This run uses the ASAP7 PDK with modified .lib files. The gates' delay, capacitance and power values were changed, so the results differ from those of the original ASAP7. The other PDK files (.lef, .gds, wire RC) are unchanged.

===== src/rtl/lsnn_step_scheduler_if.sv =====
// Host-side bundle of the LSNN step scheduler: current writes, step control,
// spike/step reporting and debug read-back.
interface lsnn_step_scheduler_if #(
    parameter int N    = 4,
    parameter int IDXW = $clog2(N)
);
    logic            in_valid;
    logic            in_ready;
    logic [IDXW-1:0] in_idx;
    logic [7:0]      in_current;
    logic            step_start;
    logic            busy;
    logic            step_done;
    logic [N-1:0]    spike_out;
    logic [15:0]     step_count;
    logic [IDXW-1:0] dbg_idx;
    logic [7:0]      dbg_state;
    logic [7:0]      dbg_threshold;

    modport master (
        output in_valid, in_idx, in_current, step_start, dbg_idx,
        input  in_ready, busy, step_done, spike_out, step_count, dbg_state, dbg_threshold
    );

    modport slave (
        input  in_valid, in_idx, in_current, step_start, dbg_idx,
        output in_ready, busy, step_done, spike_out, step_count, dbg_state, dbg_threshold
    );
endinterface


===== src/rtl/lsnn_step_scheduler.sv =====
// Sequencer sharing one adaptive-threshold neuron update across N virtual
// neurons: buffers host currents, sweeps all neurons per step, reports spikes.
//
//   state  | meaning
//   S_IDLE | accepting current writes; step_start launches a sweep
//   S_PROC | updating neuron idx_q, one neuron per cycle
//   S_DONE | one-cycle step_done pulse, spike_out/step_count just updated
module lsnn_step_scheduler #(
    parameter int N     = 4,
    parameter int ALPHA = 8,
    parameter int B0J   = 8
) (
    input  logic                clk,
    input  logic                rst_n,
    lsnn_step_scheduler_if.slave bus
);
    localparam int IDXW = $clog2(N);

    typedef enum logic [1:0] {S_IDLE, S_PROC, S_DONE} fsm_t;

    fsm_t            fsm_q, fsm_d;
    logic [IDXW-1:0] idx_q;
    logic [7:0]      state_q [N];
    logic [7:0]      adapt_q [N];
    logic [7:0]      cur_q   [N];
    logic [N-1:0]    spike_next_q;
    logic [N-1:0]    spike_q;
    logic [15:0]     count_q;

    logic            wr_en;
    logic            last;
    logic [7:0]      sel_state, sel_adapt, sel_cur;
    logic [7:0]      thr;
    logic            spk;
    logic [7:0]      new_state, new_adapt;
    logic [N-1:0]    spike_vec;

    function automatic logic [7:0] sat8(input logic [8:0] v);
        return v[8] ? 8'hFF : v[7:0];
    endfunction

    // ---------------- FSM ----------------
    always_ff @(posedge clk) begin
        if (rst_n) fsm_q <= S_IDLE;
        else       fsm_q <= fsm_d;
    end

    assign last = (idx_q == IDXW'(N - 1));

    always_comb begin
        fsm_d = fsm_q;
        unique case (fsm_q)
            S_IDLE: if (bus.step_start) fsm_d = S_PROC;
            S_PROC: if (last) fsm_d = S_DONE;
            S_DONE: fsm_d = S_IDLE;
            default: fsm_d = S_IDLE;
        endcase
    end

    assign bus.in_ready  = (fsm_q == S_IDLE);
    assign bus.busy      = (fsm_q != S_IDLE);
    assign bus.step_done = (fsm_q == S_DONE);
    assign wr_en         = bus.in_valid && bus.in_ready;

    // ---------------- neuron datapath ----------------
    assign sel_state = state_q[idx_q];
    assign sel_adapt = adapt_q[idx_q];
    assign sel_cur   = cur_q[idx_q];
    assign thr       = sat8(9'(sel_adapt) + 9'(B0J));
    assign spk       = (sel_state >= thr);
    assign new_state = sat8(9'(sel_cur) + 9'(sel_state >> 1));
    // Decay branch tops out at 127+63, so it never needs clamping.
    assign new_adapt = spk ? sat8(9'(sel_adapt) + 9'(sel_adapt >> 2))
                           : (sel_adapt >> 1) + (sel_adapt >> 2);

    always_comb begin
        spike_vec        = spike_next_q;
        spike_vec[idx_q] = spk;
    end

    // ---------------- contexts ----------------
    always_ff @(posedge clk) begin
        for (int i = 0; i < N; i++) begin
            if (rst_n) begin
                state_q[i] <= 8'd0;
                adapt_q[i] <= 8'(ALPHA);
                cur_q[i]   <= 8'd0;
            end else if (wr_en && bus.in_idx == IDXW'(i)) begin
                cur_q[i] <= sat8(9'(cur_q[i]) + 9'(bus.in_current));
            end else if (fsm_q == S_PROC && idx_q == IDXW'(i)) begin
                state_q[i] <= new_state;
                adapt_q[i] <= new_adapt;
                cur_q[i]   <= 8'd0;
            end
        end
    end

    // ---------------- sweep index and step results ----------------
    always_ff @(posedge clk) begin
        if (rst_n) begin
            idx_q        <= '0;
            spike_next_q <= '0;
            spike_q      <= '0;
            count_q      <= 16'd0;
        end else begin
            if (fsm_q == S_IDLE && bus.step_start) idx_q <= '0;
            if (fsm_q == S_PROC) begin
                idx_q        <= idx_q + 1'b1;
                spike_next_q <= spike_vec;
                if (last) begin
                    spike_q <= spike_vec;
                    count_q <= count_q + 16'd1;
                end
            end
        end
    end

    assign bus.spike_out     = spike_q;
    assign bus.step_count    = count_q;
    assign bus.dbg_state     = state_q[bus.dbg_idx];
    assign bus.dbg_threshold = sat8(9'(adapt_q[bus.dbg_idx]) + 9'(B0J));
endmodule


===== src/flat_wrapper.sv =====
// flat-port wrapper written by rule: the top's interface ports become plain ports
module lsnn_step_scheduler_flat 
#(
    parameter int N     = 4,
    parameter int ALPHA = 8,
    parameter int B0J   = 8
)
  (clk, rst_n, bus_in_valid, bus_in_idx, bus_in_current, bus_step_start, bus_dbg_idx, bus_in_ready, bus_busy, bus_step_done, bus_spike_out, bus_step_count, bus_dbg_state, bus_dbg_threshold);
  lsnn_step_scheduler_if #(.N(N)) bus_i ();
  input  logic clk;
  input  logic rst_n;
  input wire logic [$bits(bus_i.in_valid)-1:0] bus_in_valid;
  input wire logic [$bits(bus_i.in_idx)-1:0] bus_in_idx;
  input wire logic [$bits(bus_i.in_current)-1:0] bus_in_current;
  input wire logic [$bits(bus_i.step_start)-1:0] bus_step_start;
  input wire logic [$bits(bus_i.dbg_idx)-1:0] bus_dbg_idx;
  output wire logic [$bits(bus_i.in_ready)-1:0] bus_in_ready;
  output wire logic [$bits(bus_i.busy)-1:0] bus_busy;
  output wire logic [$bits(bus_i.step_done)-1:0] bus_step_done;
  output wire logic [$bits(bus_i.spike_out)-1:0] bus_spike_out;
  output wire logic [$bits(bus_i.step_count)-1:0] bus_step_count;
  output wire logic [$bits(bus_i.dbg_state)-1:0] bus_dbg_state;
  output wire logic [$bits(bus_i.dbg_threshold)-1:0] bus_dbg_threshold;
  assign bus_i.in_valid = bus_in_valid;
  assign bus_i.in_idx = bus_in_idx;
  assign bus_i.in_current = bus_in_current;
  assign bus_i.step_start = bus_step_start;
  assign bus_i.dbg_idx = bus_dbg_idx;
  assign bus_in_ready = bus_i.in_ready;
  assign bus_busy = bus_i.busy;
  assign bus_step_done = bus_i.step_done;
  assign bus_spike_out = bus_i.spike_out;
  assign bus_step_count = bus_i.step_count;
  assign bus_dbg_state = bus_i.dbg_state;
  assign bus_dbg_threshold = bus_i.dbg_threshold;
  lsnn_step_scheduler #(.N(N), .ALPHA(ALPHA), .B0J(B0J)) u_core (.clk(clk), .rst_n(rst_n), .bus(bus_i));
endmodule

===== config.mk =====
export PLATFORM = asap7
export DESIGN_NAME = lsnn_step_scheduler_flat
export DESIGN_NICKNAME = d
export VERILOG_FILES = /design/src/rtl/lsnn_step_scheduler_if.sv /design/src/rtl/lsnn_step_scheduler.sv /design/src/flat_wrapper.sv
export SDC_FILE = /design/constraint.sdc
export NUM_CORES = 1
export LEC_CHECK = 0
export BUFFER_PORTS_ARGS = -buffer_cell BUFx2_ASAP7_75t_R
export CAP_MARGIN = 30
export CORE_MARGIN = 0.5
export CORE_UTILIZATION = 35
export CORNER = WC
export CTS_BUF_LIST = BUFx16f_ASAP7_75t_R
export CTS_CLUSTER_DIAMETER = 8
export DETAILED_ROUTE_END_ITERATION = 12
export MAX_ROUTING_LAYER = M5
export RECOVER_POWER = 50
export SYNTH_ARGS = -nofsm -noshare
export SYNTH_HDL_FRONTEND = slang
export SYNTH_SLANG_ARGS = --single-unit
export WC_NLDM_LIB_FILES = /design/modified/asap7sc7p5t_AO_RVT_SS_nldm_211120.lib /design/modified/asap7sc7p5t_INVBUF_RVT_SS_nldm_220122.lib /design/modified/asap7sc7p5t_OA_RVT_SS_nldm_211120.lib /design/modified/asap7sc7p5t_SIMPLE_RVT_SS_nldm_211120.lib /design/modified/asap7sc7p5t_SEQ_RVT_SS_nldm_220123.lib

===== constraint.sdc =====
# times in ps, capacitances in fF
create_clock -name clk -period 2500 [get_ports clk]
set_input_delay 125 -clock clk [delete_from_list [all_inputs] [get_ports clk]]
set_output_delay 125 -clock clk [all_outputs]
set_load 3 [all_outputs]

===== asap7_excerpts/config.mk =====
# From asap7/config.mk (excerpt)
# A value set with ?= is a default, which the design's own settings replace.
export DONT_USE_CELLS          = *x1p*_ASAP7* *xp*_ASAP7*
export DONT_USE_CELLS          += SDF* ICG*
export PLACE_DENSITY ?= 0.60
export MIN_ROUTING_LAYER       ?= M2
export MIN_CLK_ROUTING_LAYER   ?= M4
export MAX_ROUTING_LAYER       ?= M7

===== asap7_excerpts/tech.lef =====
# From asap7/lef/asap7_tech_1x_201209.lef (excerpt)
LAYER M1
  TYPE ROUTING ;
  DIRECTION VERTICAL ;
  PITCH 0.036 ;
  WIDTH 0.018 ;
END M1
LAYER M2
  TYPE ROUTING ;
  DIRECTION HORIZONTAL ;
  WIDTH 0.018 ;
  PITCH 0.045 0.036 ;
END M2
LAYER M3
  TYPE ROUTING ;
  DIRECTION VERTICAL ;
  PITCH 0.036 ;
  WIDTH 0.018 ;
END M3
LAYER M4
  TYPE ROUTING ;
  DIRECTION HORIZONTAL ;
  PITCH 0.048 ;
  WIDTH 0.024 ;
END M4
LAYER M5
  TYPE ROUTING ;
  DIRECTION VERTICAL ;
  PITCH 0.048 ;
  WIDTH 0.024 ;
END M5
LAYER M6
  TYPE ROUTING ;
  DIRECTION HORIZONTAL ;
  PITCH 0.064 ;
  WIDTH 0.032 ;
END M6
LAYER M7
  TYPE ROUTING ;
  DIRECTION VERTICAL ;
  PITCH 0.064 ;
  WIDTH 0.032 ;
  TYPE ROUTING ;
  DIRECTION VERTICAL ;
END M7
# From asap7/lef/asap7sc7p5t_28_R_1x_220121a.lef (excerpt)
SITE asap7sc7p5t
  CLASS CORE ;
  SIZE 0.054 BY 0.270 ;
END asap7sc7p5t

===== asap7_excerpts/setRC.tcl =====
# From asap7/setRC.tcl (excerpt)
# kohm/um and fF/um, for estimates until the routed wires are extracted.
set_layer_rc -layer M2 -resistance 4.62311E-02 -capacitance 1.84542E-01
set_layer_rc -layer M3 -resistance 3.63251E-02 -capacitance 1.53955E-01
set_layer_rc -layer M4 -resistance 2.03083E-02 -capacitance 1.89434E-01
set_layer_rc -layer M5 -resistance 1.93005E-02 -capacitance 1.71593E-01
set_layer_rc -layer M6 -resistance 1.18619E-02 -capacitance 1.76146E-01
set_layer_rc -layer M7 -resistance 1.25311E-02 -capacitance 1.47030E-01
set_wire_rc -signal -resistance 3.23151E-02 -capacitance 1.73323E-01
set_wire_rc -clock -resistance 5.13971E-02 -capacitance 1.44549E-01

===== asap7_excerpts/modified/cells.lib =====
/* Modified .lib (not the original ASAP7 values) */
/* Excerpt of the modified library that the flow read. It holds, for a selection of cell families,
   the type with the most total area after synthesis of the first run. It also covers part of the
   worst setup path after synthesis of the first run. Some of that path's arcs have their delay
   table, with only the index points near the path's slews and loads. Of an arc's conditions, only
   those that set its delay on the path are kept. The other tables are samples, cut to their first
   index points. Units and nominal conditions, the same in each file, are given once. Everything
   else is left out. */
/* /design/modified/asap7sc7p5t_AO_RVT_SS_nldm_211120.lib (modified) */
library (asap7sc7p5t_AO_RVT_SS_nldm_211120) {
  delay_model : table_lookup;
  capacitive_load_unit (1,ff);
  leakage_power_unit : "1pW";
  time_unit : "1ps";
  voltage_unit : "1V";
  nom_voltage : 0.63;
  lu_table_template (delay_template_7x7_x1) {
    variable_1 : input_net_transition;
    variable_2 : total_output_net_capacitance;
  }
  cell (AO21x1_ASAP7_75t_R) {
    area : 0.08748;
    leakage_power () {
      value : 2185.93;
    }
    pin (Y) {
      direction : output;
      function : "(A1 * A2) + (B)";
      max_capacitance : 46.08;
      timing () {
        related_pin : "A1";
        timing_sense : positive_unate;
        timing_type : combinational;
        cell_rise (delay_template_7x7_x1) {
          index_1 ("5, 10");
          index_2 ("0.72, 1.44");
          values ( \
            "27.9647, 33.9153", \
            "29.3957, 35.3499" \
          );
        }
      }
    }
    pin (A1) {
      direction : input;
      capacitance : 0.674003;
    }
    pin (A2) {
      direction : input;
      capacitance : 0.69201;
    }
    pin (B) {
      direction : input;
      capacitance : 0.693175;
    }
  }
}
/* /design/modified/asap7sc7p5t_INVBUF_RVT_SS_nldm_220122.lib (modified) */
library (asap7sc7p5t_INVBUF_RVT_SS_nldm_211120) {
  lu_table_template (delay_template_7x7_x1) {
    variable_1 : input_net_transition;
    variable_2 : total_output_net_capacitance;
  }
  cell (BUFx12f_ASAP7_75t_R) {
    area : 0.26244;
    pin (Y) {
      direction : output;
      function : "A";
      max_capacitance : 368.64;
      timing () {
        related_pin : "A";
        timing_sense : positive_unate;
        timing_type : combinational;
        cell_rise (delay_template_7x7_x1) {
          index_1 ("10, 20, 40, 80, 160");
          index_2 ("5.76, 11.52, 23.04, 46.08");
          values ( \
            "28.0697, 32.9143, 41.4462, 57.5191", \
            "32.5438, 37.3569, 45.9181, 61.9272", \
            "40.5285, 45.3861, 53.8934, 70.0332", \
            "51.799, 56.8013, 65.557, 81.7628", \
            "67.5927, 73.015, 82.0366, 98.2994" \
          );
        }
      }
    }
    pin (A) {
      direction : input;
      capacitance : 2.50216;
    }
  }
  cell (BUFx2_ASAP7_75t_R) {
    area : 0.0729;
    leakage_power () {
      value : 3262.61;
    }
    pin (Y) {
      direction : output;
      function : "A";
      max_capacitance : 92.16;
    }
    pin (A) {
      direction : input;
      capacitance : 0.582475;
    }
  }
  cell (INVx1_ASAP7_75t_R) {
    area : 0.04374;
    leakage_power () {
      value : 1386.03;
    }
    pin (Y) {
      direction : output;
      function : "!A";
      max_capacitance : 46.08;
      timing () {
        related_pin : "A";
        timing_sense : negative_unate;
        timing_type : combinational;
        cell_rise (delay_template_7x7_x1) {
          index_1 ("40, 80, 160");
          index_2 ("0.72, 1.44, 2.88");
          values ( \
            "27.4281, 36.4836, 50.1919", \
            "36.3527, 48.962, 67.8966", \
            "47.6139, 65.091, 91.5479" \
          );
        }
      }
    }
    pin (A) {
      direction : input;
      capacitance : 0.590341;
    }
  }
}
/* /design/modified/asap7sc7p5t_OA_RVT_SS_nldm_211120.lib (modified) */
library (asap7sc7p5t_OA_RVT_SS_nldm_211120) {
  lu_table_template (delay_template_7x7_x1) {
    variable_1 : input_net_transition;
    variable_2 : total_output_net_capacitance;
  }
  power_lut_template (power_template_7x7_x1) {
    variable_1 : input_transition_time;
    variable_2 : total_output_net_capacitance;
  }
  cell (OA211x2_ASAP7_75t_R) {
    area : 0.11664;
    leakage_power () {
      value : 3860.92;
    }
    pin (Y) {
      direction : output;
      function : "(A1 * B * C) + (A2 * B * C)";
      max_capacitance : 92.16;
      timing () {
        related_pin : "B";
        timing_sense : positive_unate;
        timing_type : combinational;
        when : "(A1 * A2 * C)";
        cell_fall (delay_template_7x7_x1) {
          index_1 ("20, 40");
          index_2 ("1.44, 2.88");
          values ( \
            "89.2358, 98.881", \
            "100.124, 109.762" \
          );
        }
      }
      internal_power () {
        related_pin : "C";
        when : "(!A1 * A2 * B)";
        rise_power (power_template_7x7_x1) {
          index_1 ("5, 10");
          index_2 ("1.44, 2.88");
          values ( \
            "0.116805, 0.119866", \
            "0.116256, 0.119326" \
          );
        }
      }
    }
    pin (A1) {
      direction : input;
      capacitance : 0.416317;
    }
    pin (A2) {
      direction : input;
      capacitance : 0.442891;
    }
    pin (B) {
      direction : input;
      capacitance : 0.335747;
    }
    pin (C) {
      direction : input;
      capacitance : 0.345144;
    }
  }
}
/* /design/modified/asap7sc7p5t_SIMPLE_RVT_SS_nldm_211120.lib (modified) */
library (asap7sc7p5t_SIMPLE_RVT_SS_nldm_211120) {
  lu_table_template (delay_template_7x7_x1) {
    variable_1 : input_net_transition;
    variable_2 : total_output_net_capacitance;
  }
  power_lut_template (power_template_7x7_x1) {
    variable_1 : input_transition_time;
    variable_2 : total_output_net_capacitance;
  }
  cell (AND2x2_ASAP7_75t_R) {
    area : 0.08748;
    leakage_power () {
      value : 4020.06;
    }
    pin (Y) {
      direction : output;
      function : "(A * B)";
      max_capacitance : 92.16;
      timing () {
        related_pin : "A";
        timing_sense : positive_unate;
        timing_type : combinational;
        cell_fall (delay_template_7x7_x1) {
          index_1 ("40, 80, 160");
          index_2 ("1.44, 2.88");
          values ( \
            "40.6189, 45.1634", \
            "52.2626, 57.0324", \
            "67.9207, 73.1566" \
          );
        }
      }
    }
    pin (A) {
      direction : input;
      capacitance : 0.496721;
    }
    pin (B) {
      direction : input;
      capacitance : 0.544331;
    }
  }
  cell (FAx1_ASAP7_75t_R) {
    area : 0.20412;
    leakage_power () {
      value : 5518.21;
    }
    pin (CON) {
      direction : output;
      function : "(!A * !B) + (!A * !CI) + (!B * !CI)";
      max_capacitance : 46.08;
      timing () {
        related_pin : "B";
        timing_sense : negative_unate;
        timing_type : combinational;
        when : "(A * !CI)";
        cell_fall (delay_template_7x7_x1) {
          index_1 ("20, 40, 80");
          index_2 ("0.72, 1.44");
          values ( \
            "31.5262, 39.2045", \
            "39.2727, 47.0497", \
            "51.8231, 61.7673" \
          );
        }
      }
    }
    pin (SN) {
      direction : output;
      function : "(A * B * !CI) + (A * !B * CI) + (!A * B * CI) + (!A * !B * !CI)";
      max_capacitance : 46.08;
    }
    pin (A) {
      direction : input;
      capacitance : 1.46284;
    }
    pin (B) {
      direction : input;
      capacitance : 1.6006;
    }
    pin (CI) {
      direction : input;
      capacitance : 1.21461;
    }
  }
  cell (NAND2x1_ASAP7_75t_R) {
    area : 0.08748;
    leakage_power () {
      value : 1937.81;
    }
    pin (Y) {
      direction : output;
      function : "(!A) + (!B)";
      max_capacitance : 46.08;
      timing () {
        related_pin : "B";
        timing_sense : negative_unate;
        timing_type : combinational;
        cell_fall (delay_template_7x7_x1) {
          index_1 ("40, 80");
          index_2 ("0.72, 1.44");
          values ( \
            "24.8473, 31.9512", \
            "31.8064, 41.5511" \
          );
        }
      }
      internal_power () {
        related_pin : "B";
        rise_power (power_template_7x7_x1) {
          index_1 ("5, 10, 20");
          index_2 ("0.72, 1.44, 2.88");
          values ( \
            "0.086707, 0.0894191, 0.091392", \
            "0.083146, 0.0865418, 0.0888938", \
            "0.0803807, 0.0822125, 0.0856414" \
          );
        }
      }
    }
    pin (A) {
      direction : input;
      capacitance : 1.05438;
    }
    pin (B) {
      direction : input;
      capacitance : 1.05387;
    }
  }
  cell (NOR2x1_ASAP7_75t_R) {
    area : 0.08748;
    leakage_power () {
      value : 2934.99;
    }
    pin (Y) {
      direction : output;
      function : "(!A * !B)";
      max_capacitance : 46.08;
      timing () {
        related_pin : "A";
        timing_sense : negative_unate;
        timing_type : combinational;
        cell_rise (delay_template_7x7_x1) {
          index_1 ("20, 40, 80");
          index_2 ("0.72, 1.44, 2.88");
          values ( \
            "26.6832, 33.5266, 47.001", \
            "32.3288, 40.4673, 54.624", \
            "38.9415, 49.2685, 66.2071" \
          );
        }
      }
    }
    pin (A) {
      direction : input;
      capacitance : 0.817978;
    }
    pin (B) {
      direction : input;
      capacitance : 0.831419;
    }
  }
  cell (OR2x2_ASAP7_75t_R) {
    area : 0.08748;
    leakage_power () {
      value : 4462.17;
    }
    pin (Y) {
      direction : output;
      function : "(A) + (B)";
      max_capacitance : 92.16;
    }
    pin (A) {
      direction : input;
      capacitance : 0.439922;
    }
    pin (B) {
      direction : input;
      capacitance : 0.452744;
    }
  }
  cell (OR3x1_ASAP7_75t_R) {
    area : 0.08748;
    pin (Y) {
      direction : output;
      function : "(A) + (B) + (C)";
      max_capacitance : 46.08;
      timing () {
        related_pin : "B";
        timing_sense : positive_unate;
        timing_type : combinational;
        cell_fall (delay_template_7x7_x1) {
          index_1 ("40, 80, 160");
          index_2 ("0.72, 1.44");
          values ( \
            "63.4642, 70.4931", \
            "72.9875, 80.2989", \
            "86.6978, 94.3795" \
          );
        }
      }
    }
    pin (A) {
      direction : input;
      capacitance : 0.510736;
    }
    pin (B) {
      direction : input;
      capacitance : 0.47514;
    }
    pin (C) {
      direction : input;
      capacitance : 0.475624;
    }
  }
  cell (XNOR2x2_ASAP7_75t_R) {
    area : 0.16038;
    leakage_power () {
      value : 9413.49;
    }
    pin (Y) {
      direction : output;
      function : "(A * B) + (!A * !B)";
      max_capacitance : 92.16;
      timing () {
        related_pin : "A";
        timing_sense : positive_unate;
        timing_type : combinational;
        when : "B";
        cell_rise (delay_template_7x7_x1) {
          index_1 ("5, 10, 20");
          index_2 ("1.44, 2.88");
          values ( \
            "48.9834, 58.0233", \
            "51.0162, 60.0593", \
            "55.0228, 64.0493" \
          );
        }
      }
    }
    pin (A) {
      direction : input;
      capacitance : 1.08263;
    }
    pin (B) {
      direction : input;
      capacitance : 1.03055;
    }
  }
}
/* /design/modified/asap7sc7p5t_SEQ_RVT_SS_nldm_220123.lib (modified) */
library (asap7sc7p5t_SEQ_RVT_SS_nldm_220123) {
  lu_table_template (delay_template_7x7) {
    variable_1 : input_net_transition;
    variable_2 : total_output_net_capacitance;
  }
  power_lut_template (passive_power_template_7x1) {
    variable_1 : input_transition_time;
  }
  cell (DFFHQNx1_ASAP7_75t_R) {
    area : 0.2916;
    leakage_power () {
      value : 5163.11;
    }
    pin (QN) {
      direction : output;
      function : "IQN";
      max_capacitance : 46.08;
      timing () {
        related_pin : "CLK";
        timing_sense : non_unate;
        timing_type : rising_edge;
        cell_rise (delay_template_7x7) {
          index_1 ("5, 10, 20");
          index_2 ("0.72, 1.44, 2.88");
          values ( \
            "66.1378, 73.4733, 85.4849", \
            "67.8725, 75.203, 87.2203", \
            "71.4055, 78.7313, 90.7441" \
          );
        }
      }
    }
    pin (CLK) {
      direction : input;
      capacitance : 0.509167;
      internal_power () {
        when : "(!D * !QN)";
        fall_power (passive_power_template_7x1) {
          index_1 ("5, 10, 20");
          values ( \
            "0.370068, 0.368343, 0.364984" \
          );
        }
      }
    }
    pin (D) {
      direction : input;
      capacitance : 0.598188;
    }
    ff (IQN,IQNN) {
      clocked_on : "CLK";
      next_state : "!D";
    }
  }
}

(results with the modified .lib)
# After elaboration in Yosys (flattened, before gate mapping)
# Memories as Yosys holds them, arrays and structs flattened. A register that Yosys moved wholly into a read port is not among the register bits.
# Index checks and enable logic that the tools add are counted.
# totals
ff_bits	28
ramBits	96
input_bits	16
output_inout_bits	39
wordCells	135
n_memories	3
# op_classes
add_sub_neg	11
order_cmp	3
eq_ne	10
mux	69
bitwise	16
reduce_logical	18
# memory_table
name	depth	width	rd	rd_clocked_by_memory_dff	write_ports	line_no	text
u_core.adapt_q	4	8	2	1	4	lsnn_step_scheduler.sv:24	logic [7:0] adapt_q [N];
u_core.cur_q	4	8	5	1	4	lsnn_step_scheduler.sv:25	logic [7:0] cur_q [N];
u_core.state_q	4	8	2	1	4	lsnn_step_scheduler.sv:23	logic [7:0] state_q [N];
# op_table
cell	count
8-bit two-way mux	25
8-bit by 8-bit adder with 9-bit output	4
1-bit two-way mux	31
2-bit two-way mux	10
8-bit by 4-bit adder with 9-bit output, second input constant	2
16-bit by 1-bit adder with 16-bit output, second input constant	1
1-bit OR	16
1-bit logical AND	11
2-bit equality test, second input constant	5
8-bit by 6-bit adder with 9-bit output	1
8-bit by 7-bit adder with 9-bit output	1
7-bit by 6-bit adder with 8-bit output	1
8-bit greater-or-equal comparator	1
2-bit by 1-bit equality test with 1-bit output, second input constant	3
2-bit logical NOT	3
4-bit bitwise mux	1
2-bit one-hot mux with 2 select lines	1
2-bit AND reduction	2
2-bit nonzero test	2
2-bit by 3-bit < comparator with 1-bit output, second input constant	1
2-bit by 1-bit adder with 2-bit output, second input constant	1
1-bit demux with 2-bit select	1
2-bit by 1-bit greater-or-equal comparator with 1-bit output, second input constant	1
2-bit by 1-bit != test with 1-bit output, second input constant	1
2-bit != test, second input constant	1

# Logic depth before layout (Yosys ltp)
# Gate-level depths: netlist of the first run.
# depth
depth_word	8
depth_mapped	21
mapped_depth_nobuf	14

# Worst setup path before layout of the first run
# Ideal clock, no wire load.
# synth_path
kind	register to register
startpoint	register (tool-made name)
endpoint	memory u_core.state_q[3][0]
setup_time_ps	8.9
arrival_time_ps	1137.9
required_ps	2491.1
setup_slack_ps	1353.2
stages_incl_launch_ff	22
synth_period_minus_slack_ps	1146.8
path_cell_list	DFFHQNx1 > BUFx12f > BUFx12f > BUFx12f > BUFx4f > BUFx2 > BUFx2 > NAND2x1 > OA211x2 > NOR2x1 > FAx1 > INVx1 > MAJx2 > MAJx2 > MAJx2 > MAJx2 > FAx1 > AND2x2 > BUFx2 > OR3x1 > OA211x2 > BUFx2
# synth_rtl
item	line_no
end, declared	lsnn_step_scheduler.sv:23

# Cells and area after synthesis of the first run, for the excerpt's cell types
# synth_cells_by_type
cell	count	area_um2
DFFHQNx1	125	36.450
OA211x2	74	8.631
NAND2x1	86	7.523
AO21x1	85	7.436
INVx1	119	5.205
BUFx2	63	4.593
NOR2x1	50	4.374
FAx1	21	4.287
XNOR2x2	22	3.528
AND2x2	38	3.324
OR2x2	26	2.274
OR3x1	23	2.012
BUFx12f	3	0.787
types not in the excerpt (32)	271	35.386
total	1006	125.811

# Slew, load and delay along the worst setup path after synthesis of the first run
# Ideal clock, no wire load.
# synth_launch
kind	register to register
launch_clk_at_ps	0.0
# synth_arcs
cell	pins	edges	in_slew_ps	fanout	load_fF	cell_delay_ps
DFFHQNx1	CLK -> QN	rise -> rise	0.0	1	2.50	80.6
BUFx12f	A -> Y	rise -> rise	51.5	10	9.78	47.2
BUFx12f	A -> Y	rise -> rise	24.7	10	11.68	39.4
BUFx12f	A -> Y	rise -> rise	26.3	10	8.19	37.1
BUFx4f	A -> Y	rise -> rise	21.2	10	7.30	45.5
BUFx2	A -> Y	rise -> rise	39.1	10	6.53	66.2
BUFx2	A -> Y	rise -> rise	63.8	10	7.37	77.6
NAND2x1	B -> Y	rise -> fall	71.7	1	0.33	25.4
OA211x2	B -> Y	fall -> fall	29.5	1	0.82	90.2
NOR2x1	A -> Y	fall -> rise	33.0	1	1.60	39.6
FAx1	B -> CON	rise -> fall	49.7	1	0.59	40.8
INVx1	A -> Y	fall -> rise	46.3	2	1.69	41.0
MAJx2	A -> Y	rise -> rise	49.4	1	0.77	49.8
MAJx2	C -> Y	rise -> rise	19.4	2	1.85	45.1
MAJx2	C -> Y	rise -> rise	28.3	1	0.77	42.8
MAJx2	C -> Y	rise -> rise	20.5	1	1.21	42.5
FAx1	CI -> CON	rise -> fall	22.4	2	0.93	32.0
AND2x2	A -> Y	fall -> fall	53.6	5	2.45	47.8
BUFx2	A -> Y	fall -> fall	20.4	10	6.84	59.5
OR3x1	B -> Y	fall -> fall	50.1	1	0.33	62.0
OA211x2	B -> Y	fall -> fall	20.7	1	0.58	83.9
BUFx2	A -> Y	fall -> fall	31.2	1	0.59	42.0
# synth_capture
arrival_time_ps	1137.9
required_ps	2491.1
setup_slack_ps	1353.1

(results with the modified .lib)
==> flow_metrics.py, run 1 <==
metrics = {
    "run_status": {
        "status": "finished, final reports clean",
    },
    "setup_path": {
        "crit_chain": "BUFx5, NAND2x1, OA211x2, OR2x2, INVx2, OA22x2, OA22x2, OA211x2, NOR2x2, OAI21x1, OAI22x1",
        "critical_path.top_delay_family": "compound AO/OA/AOI/OAI gates",
        "crit_fanout": 55,
        "critPathMaxStageDelay_ps": 179,
        "cpMaxStageDelayCell": "DFFHQNx3",
        "worst-path-buf-inv": 2,
        "end_kind": "register",
        "crit_path_start_kind": "register",
        "criticalPathCategory": "reg -> reg",
        "cp.required_ps": 2572,
        "worstPathArrival_ps": 1311,
    },
    "sta": {
        "worst_slew_pin_slew_ps": 245,
        "setup_viol": 0,
        "final_max_slew_viol_count": 0,
        "fmaxAchievable_ghz": 0.807,
        "slew-limit-headroom_pct": 23.5,
        "fin_crit_sh_pct": 49.6,
        "hold_viol": 0,
        "tns_ps": 0,
        "rsz0062_at_grt": "no",
        "fin_skew_ps": 11.3,
        "period_minus_slack_ps": 1239,
        "hold_ws_ps": 81.1,
    },
    "layout": {
        "layout_commonest_cell": "DFFHQNx1",
        "fillers": 1727,
        "nNetsFinal": 1050,
        "multi_input_area_um2": 76.8,
        "layout-drive-gt1-share_pct": 35.3,
        "syn_to_final_growth_pct": 9.32,
        "seqCellArea_um2": 36.5,
        "layout_common_cells": "DFFHQNx1, INVx1, NAND2x1",
        "final_core_util_pct": 38.5,
        "antenna_cells": 0,
    },
    "global_routing": {
        "grt_pass1_wl_um": 4410,
        "grt_start_max_net_pins": 56,
        "track_usage_pct": 11.5,
        "gr-total-overflow": 0,
        "grt_pass1_vias": 8008,
    },
    "synthesis": {
        "async_flop_share_pct": 0,
        "ys_ff_latch": 125,
        "syn-instance-count": 1006,
        "avgSynthCellArea_um2": 0.125,
        "syn-num-nets": 1043,
        "ys_types": 45,
        "ys_warn_count": 1,
        "yosysSeqAreaShare_pct": 29.0,
        "syn_area_um2": 126,
        "synth_ff_type": "DFFHQNx1",
    },
    "drt": {
        "via_count": 8958,
        "ant_nets": 0,
        "dr.pass1.iters": 6,
        "via_per_inst": 7.68,
        "postRouteWirelength_um": 2900,
        "drt_iter0_markers": 301,
        "drc": 0,
        "wl_per_cell_um": 2.48,
    },
    "clocking": {
        "cts_tree": "done",
        "cts_hold_buf": 0,
        "numCtsBuffers": 17,
        "cts_num_sinks": 125,
        "clk-insertion-delay-late_ps": 112,
        "cts_resized": 0,
        "post-cts-setup-buffers": 0,
        "clkTransAtPathRegs_ps": 24,
        "cts_buffer_depth": 2,
        "clockRootBuffer": "BUFx16f",
        "h-tree-depth": 4,
    },
    "placed_design": {
        "dp_hpwl_um": 2020,
        "numPortBuffers": 54,
        "gp_congestion": 0.666,
    },
    "power_and_ir_drop": {
        "power.total_w": 0.000157,
        "power.switching_w": 0.0000577,
        "p_sw_share_pct": 36.9,
        "p_leak_nw": 3200,
        "powerDensity_nw_per_um2": 1140,
        "power.internal_w": 0.0000957,
        "p_comb_share_pct": 27.2,
        "pwr-share-seq_pct": 27.4,
        "power.share.clock_pct": 45.5,
        "peakVddDrop_mv": 0.681,
    },
    "floorplanning": {
        "core_area_um2": 357,
        "num_rows": 70,
        "die_area_um2": 398,
        "initial_utilization_pct": 35.2,
        "die_w_um": 20.0,
        "ios": 55,
        "die_height_um": 20.0,
    },
    "job": {
        "drv_cap": 0,
    },
    "worst_hold_path": {
        "min_path_type": "reg -> reg",
    },
}
power by group through the flow:
stage	Combinational [W]	Sequential (W)	Clock, W
6_report	0.0000425	0.0000429	0.0000712
3_5_place_dp	0.0000423	0.0000442	0
3_3_place_gp	0.0000422	0.0000442	0
2_1_floorplan	0.0000396	0.0000436	0
5_1_grt	0.0000445	0.0000430	0.0000732
4_1_cts	0.0000425	0.0000429	0.0000716
worst paths after layout:
check | to | cells past startpoint | from | slack (ps)
worst min register to register | u_core.adapt_q[2][3] | 1 | u_core.adapt_q[2][3] | 81
worst min-delay path | u_core.adapt_q[2][3] | 1 | u_core.adapt_q[2][3] | 81
worst max-delay path | u_core.adapt_q[2][2] | 11 | register | 1261
worst max register to register | u_core.adapt_q[2][2] | 11 | register | 1261
logic make-up (layout without fill, tap and decap cells):
kind of cell	after synthesis	in the layout	share of synthesized area, %
flops	125	125	29.0
buf+inv	204	224	10.0
compound gates	343	343	32.8
xor+xnor	32	32	4.08
simple gates	255	255	18.0
fa+ha+maj	47	47	6.12
metal layers:
layer,track usage [%],wire length (um)
M4,1.85,222
M3,17.0,1380
M7,-,0
M2,22.6,1260
M6,-,0
M5,1.53,35
layout make-up:
type                    count  share of cell area (%)
clock buffers              20                    4.66
clock inverters            12                    2.32
inverters                 123                    4.01
multi-input cells         677                    55.8
flip-flops and latches    125                    26.5
well taps                 140                    2.97
repair buffers             69                    3.69
cells in the mapped netlist, types with 2 or more instances:
library cell    n  area, um2
BUFx3           7      0.612
OAI22x1        47       6.85
AO22x1         11       1.44
OR3x1          23       2.01
FAx1           21       4.29
DFFHQNx1      125       36.5
BUFx2          63       4.59
OA211x2        74       8.63
XOR2x2         10       1.60
AOI22x1         2      0.292
MAJx2          26       3.41
AND3x1         20       1.75
AND2x2         38       3.32
OR4x1           5      0.510
BUFx6f          6      0.875
AOI211x1       15       2.62
NAND2x1        86       7.52
INVx2           2      0.117
AOI21x1        18       2.10
OR5x1           3      0.350
AO211x2        10       2.33
OR2x2          26       2.27
BUFx12f         3      0.787
XNOR2x2        22       3.53
AO21x1         85       7.44
OA221x2         2      0.467
INVx1         119       5.21
OA21x2         37       3.78
OAI21x1        21       2.45
OA22x2          4      0.583
BUFx4f          2      0.233
NOR2x1         50       4.37
AO32x1         11       1.28
stage by stage:
step | cell area [um2] | worst slack [ps] | cells
detailed placement | 128 | 1282 | 1134
global route | 138 | 1219 | 1166
floorplan | 126 | 1353 | 1006
finish | 138 | 1261 | 1166
CTS | 138 | 1262 | 1166
global placement | 128 | 1298 | 1134
flip-flops by register name, summed over array words and instances, names as in the netlist, named ones only:
| register | cells |
|---|---|
| u_core.adapt_q | 32 |
| u_core.cur_q | 32 |
| u_core.state_q | 32 |
| u_core.bus.step_count | 16 |
| u_core.bus.spike_out | 4 |
| u_core.spike_next_q | 3 |
| u_core.fsm_q | 2 |
| u_core.idx_q | 2 |
Note: power is estimated with default switching activity, not from simulation.
==> run 2, diff against run 1 <==
- clock period: 2500 -> 1240 ps (I/O delays scaled with it)
(results with the modified .lib)
==> run 2 against run 1 <==
  * Critical path depth increased by 3
  * First-iteration DRC count decreased by 25%
  * Non-clock buffer count increased by 6
  * Clock skew decreased by 0.70 ps
  * Combinational power increased by 98%
  * Die area unchanged
  * Clock power increased by 97%
  * Via count increased by 0.26%
  * Critical endpoint is now u_core.state_q[1][2]
  * Highest routed layer unchanged
==> flow_metrics.py, run 2 (synthesized netlist as in run 1, its figures left out) <==
metrics = {
    "run_status": {
        "status": "finished, final reports clean",
    },
    "clocking": {
        "post-cts-setup-buffers": 0,
        "h-tree-depth": 4,
        "cts_tree": "done",
        "clkTransAtPathRegs_ps": 24,
        "numCtsBuffers": 17,
        "clk-insertion-delay-late_ps": 112,
        "clockRootBuffer": "BUFx16f",
        "cts_resized": 0,
        "cts_buffer_depth": 2,
        "cts_num_sinks": 125,
        "cts_hold_buf": 0,
    },
    "layout": {
        "layout_commonest_cell": "DFFHQNx1",
        "nNetsFinal": 1056,
        "layout_common_cells": "DFFHQNx1, INVx1, NAND2x1",
        "final_core_util_pct": 38.4,
        "reg.largest.list": "u_core.adapt_q: 32 flops, u_core.cur_q: 32 flops, u_core.state_q: 32 flops",
        "fillers": 1704,
        "syn_to_final_growth_pct": 8.96,
        "layout-drive-gt1-share_pct": 35.9,
        "antenna_cells": 0,
    },
    "sta": {
        "slew-limit-headroom_pct": 22.6,
        "fmaxAchievable_ghz": 0.882,
        "period_minus_slack_ps": 1134,
        "tns_ps": 0,
        "worst_slack_ps": 106,
        "rsz0062_at_grt": "no",
        "worst_slew_pin_slew_ps": 248,
        "setup_viol": 0,
        "final_max_slew_viol_count": 0,
        "fin_crit_sh_pct": 91.5,
        "fin_skew_ps": 10.6,
        "hold_viol": 0,
    },
    "drt": {
        "wl_per_cell_um": 2.45,
        "ant_nets": 0,
        "m3RoutedLength_um": 1380,
        "highest_layer": "M5",
        "wl_m4_um": 207,
        "wl_m2_um": 1230,
        "postRouteWirelength_um": 2870,
        "via_count": 8981,
        "via_per_inst": 7.66,
        "drc": 0,
        "drt_iter0_markers": 225,
        "dr.pass1.iters": 4,
    },
    "global_routing": {
        "track_usage_pct": 11.3,
        "grt_start_max_net_pins": 41,
        "grt_pass1_vias": 7982,
        "gr-total-overflow": 0,
        "grt_pass1_wl_um": 4360,
    },
    "floorplanning": {
        "initial_utilization_pct": 35.2,
        "die_height_um": 20.0,
        "ios": 55,
        "core_area_um2": 357,
        "num_rows": 70,
        "die_area_um2": 398,
        "die_w_um": 20.0,
    },
    "placed_design": {
        "gp_congestion": 0.684,
        "numPortBuffers": 54,
        "dp_hpwl_um": 2060,
        "place_ws_ps": 123,
    },
    "setup_path": {
        "end_kind": "register",
        "crit_path_start_kind": "register",
        "cp.required_ps": 1311,
        "crit_fanout": 40,
        "crit_chain": "BUFx2, NAND2x1, OA211x2, AOI21x1, FAx1, INVx1, MAJx2, MAJx2, MAJx2, MAJx2, FAx1, AND2x2, NOR2x1, OAI22x1",
        "crit_top_cell": "MAJx2",
        "criticalPathCategory": "reg -> reg",
        "worstPathArrival_ps": 1205,
        "cpMaxStageDelayCell": "DFFHQNx3",
        "critPathMaxStageDelay_ps": 186,
    },
    "worst_hold_path": {
        "min_path_type": "in -> reg",
    },
    "power_and_ir_drop": {
        "peakVddDrop_mv": 1.54,
        "power.total_w": 0.000310,
        "p_leak_nw": 3210,
        "powerDensity_nw_per_um2": 2260,
    },
    "job": {
        "drv_cap": 0,
    },
}
==> run 2: changes by cell type in the layout (fill, tap and decap cells not counted) <==
| cell | before | now |
|---|---|---|
| CKINVDCx5p33 | 4 | 2 |
| INVx3 | 1 | 4 |
| INVx6 | 1 | 3 |
| INVx4 | 1 | 0 |
| BUFx2 | 68 | 74 |
| INVx2 | 3 | 5 |
| INVx1 | 119 | 117 |
| CKINVDCx8 | 3 | 1 |
==> run 2: area by class of cell <==
class                           instances  area, um2  share of cell area (%)
Timing Repair Buffer                   75       5.51                    4.02
Sequential cell                       125       36.5                    26.6
Inverter                              123       5.53                    4.03
Multi-Input combinational cell        677       76.8                    56.0
Clock buffer                           20       6.42                    4.68
Tap cell                              140       4.08                    2.98
Clock inverter                         12       2.29                    1.67
==> run 2: worst paths after layout <==
kind	from	endpoint	slack, ps	depth (start not counted)
setup / recovery	register	u_core.state_q[1][2]	106	14
hold / removal	bus_in_current[0]	u_core.cur_q[1][0]	39	3
setup reg to reg	register	u_core.state_q[1][2]	106	14
hold reg to reg	u_core.adapt_q[2][3]	u_core.adapt_q[2][3]	81	1
==> run 2: critical path: cells and delay by family (launching register included) <==
| kind | cells | cell delay (ps) |
|---|---|---|
| buf+inv | 2 | 186 |
| simple gates | 3 | 203 |
| compound gates | 3 | 181 |
| fa+ha+maj | 6 | 317 |
| flops | 1 | 186 |
==> run 2: routing by layer <==
metal	vias up	GRT usage, %
M1	3445	-
M7	-	-
M2	5054	21.6
M5	0	1.80
M3	432	17.0
M4	50	1.96
M6	0	-
==> run 2: through the flow <==
step,area [um2],hold WS (ps),cells
floorplan,126,79.0,1006
global placement,128,80.4,1140
detailed placement,128,81.2,1140
CTS,137,30.4,1172
global route,137,35.2,1172
finish,137,39.2,1172
==> run 2: where the power goes <==
part / total, W / internal (W) / switching (W)
clock: 0.000140 / 0.0000825 / 0.0000571
combinational: 0.0000843 / 0.0000290 / 0.0000529
sequential: 0.0000860 / 0.0000815 / 0.00000397
==> run 3, diff against run 2 <==
- PLACE_DENSITY: unset -> 0.62
(results with the modified .lib)
==> run 3 against run 2 <==
  * Flip-flop and latch count unchanged
  * Clock skew is 0.45 ps lower
  * Total power down 0.60%
  * Maximum frequency about the same
  * Critical path type unchanged
  * Sequential share of layout area fell by 0.14 points
  * Hold slack got worse by 1.5 ps
  * Core utilization is 0.20 points higher
  * Count of clock-buffer cells in the layout decreased by 1
  * Clock power hardly changed
==> flow_metrics.py, run 3 (synthesized netlist as in run 1, its figures left out) <==
metrics = {
    "setup_path": {
        "criticalPathCategory": "reg -> reg",
        "cpMaxStageDelayCell": "OA211x2",
        "crit_fanout": 19,
        "cp.required_ps": 1330,
        "r2r-end": "u_core.adapt_q[3][6]",
        "crit_path_start_kind": "register",
        "reg2reg_slack_ps": 106,
        "worstPathArrival_ps": 1223,
        "end_kind": "register",
        "reg2reg_depth": 10,
        "critPathMaxStageDelay_ps": 152,
        "crit_chain": "INVx3, OA211x2, OR2x2, INVx2, OA22x2, OA22x2, OA211x2, NOR2x2, OAI21x1, AOI211x1",
    },
    "drt": {
        "wl_m2_um": 1220,
        "ant_nets": 0,
        "drc": 0,
        "wl_per_cell_um": 2.40,
        "via_count": 8948,
        "via_per_inst": 7.66,
        "dr.pass1.iters": 4,
        "drt_iter0_markers": 215,
        "m3RoutedLength_um": 1370,
        "highest_layer": "M5",
        "postRouteWirelength_um": 2810,
        "wl_m4_um": 182,
    },
    "job": {
        "drv_cap": 0,
    },
    "clocking": {
        "h-tree-depth": 4,
        "clockRootBuffer": "BUFx16f",
        "cts_resized": 0,
        "post-cts-setup-buffers": 0,
        "numCtsBuffers": 17,
        "cts_hold_buf": 0,
        "clkTransAtPathRegs_ps": 24,
        "cts_num_sinks": 125,
        "cts_tree": "done",
        "clk-insertion-delay-late_ps": 110,
        "cts_buffer_depth": 2,
    },
    "layout": {
        "reg.largest.list": "u_core.adapt_q: 32 flops, u_core.cur_q: 32 flops, u_core.state_q: 32 flops",
        "antenna_cells": 0,
        "layout_commonest_cell": "DFFHQNx1",
        "nNetsFinal": 1052,
        "layout-drive-gt1-share_pct": 35.6,
        "syn_to_final_growth_pct": 9.51,
        "layout_common_cells": "DFFHQNx1, INVx1, NAND2x1",
        "fillers": 1676,
    },
    "global_routing": {
        "gr-total-overflow": 0,
        "track_usage_pct": 11.1,
        "grt_start_max_net_pins": 41,
        "grt_pass1_wl_um": 4350,
        "grt_pass1_vias": 8145,
    },
    "floorplanning": {
        "initial_utilization_pct": 35.2,
        "num_rows": 70,
        "die_height_um": 20.0,
        "core_area_um2": 357,
        "die_area_um2": 398,
        "die_w_um": 20.0,
        "ios": 55,
    },
    "sta": {
        "fin_crit_sh_pct": 91.4,
        "slew-limit-headroom_pct": 21.2,
        "hold_viol": 0,
        "worst_slew_pin_slew_ps": 252,
        "period_minus_slack_ps": 1134,
        "final_max_slew_viol_count": 0,
        "fin_skew_ps": 10.2,
        "fmaxAchievable_ghz": 0.882,
        "rsz0062_at_grt": "no",
        "setup_viol": 0,
        "tns_ps": 0,
    },
    "power_and_ir_drop": {
        "power.total_w": 0.000308,
        "powerDensity_nw_per_um2": 2240,
        "peakVddDrop_mv": 1.41,
        "p_leak_nw": 3200,
    },
    "worst_hold_path": {
        "min_path_cells": 3,
        "worstHoldStart": "bus_in_current[0]",
        "min_path_type": "in -> reg",
        "hold_end": "u_core.cur_q[1][0]",
    },
    "placed_design": {
        "dp_hpwl_um": 2000,
        "gp_congestion": 0.623,
        "numPortBuffers": 54,
    },
    "run_status": {
        "status": "finished, final reports clean",
    },
}
[run 3: cell types whose count changed in the layout (fill, tap and decap cells not counted), sizes merged]
| cell | previous run | this run |
|---|---|---|
| BUF | 95 | 90 |
| CKINVDC | 5 | 10 |
| INV | 130 | 126 |
[run 3: through the flow]
step           setup WS (ps)  instances  cell area [um2]  util [%]  hold slack [ps]
2_1_floorplan           93.1       1006              126         -             79.0
3_3_place_gp             136       1136              128      35.9             81.1
3_5_place_dp             130       1136              128      35.9             81.6
4_1_cts                  118       1168              138      38.6             31.7
5_1_grt                 60.8       1168              138      38.6             38.3
6_report                 106       1168              138      38.6             37.7
[run 3: power breakdown]
group / switching, W / internal, W
Combinational: 0.0000521 / 0.0000287
Sequential: 0.00000392 / 0.0000814
Clock: 0.0000597 / 0.0000792
Total: 0.000116 / 0.000189
[run 3: per-layer routing]
metal / global-route usage, % / up-vias
M4: 1.75 / 46
M7: - / -
M3: 16.9 / 387
M6: - / 0
M2: 21.5 / 5078
M1: - / 3437
M5: 1.45 / 0
[run 3: worst max path at each step]
stage | startpoint | endpoint | slack, ps | cells past startpoint
4_1_cts | register | u_core.adapt_q[3][6] | 118 | 10
3_5_place_dp | register | u_core.adapt_q[3][6] | 130 | 10
5_1_grt | register | u_core.adapt_q[3][6] | 61 | 10
3_3_place_gp | register | u_core.adapt_q[3][6] | 136 | 10
6_report | register | u_core.adapt_q[3][6] | 106 | 10
2_1_floorplan | register | u_core.state_q[3][0] | 93 | 21
[run 3: critical path, delay by kind of cell (launching register included)]
family / cells / cell delay (ps)
buffers and inverters: 2 / 167
DFF: 1 / 134
and+or+nand+nor: 2 / 218
AOI/OAI and AO/OA: 6 / 583
[run 3: final cells by class]
type	count	area [um2]	share of cell area, %
clock buffers	19	6.09	4.42
clock inverters	13	3.53	2.56
inverters	123	5.53	4.01
multi-input cells	677	76.8	55.7
flip-flops and latches	125	36.5	26.5
well taps	140	4.08	2.96
repair buffers	71	5.29	3.84
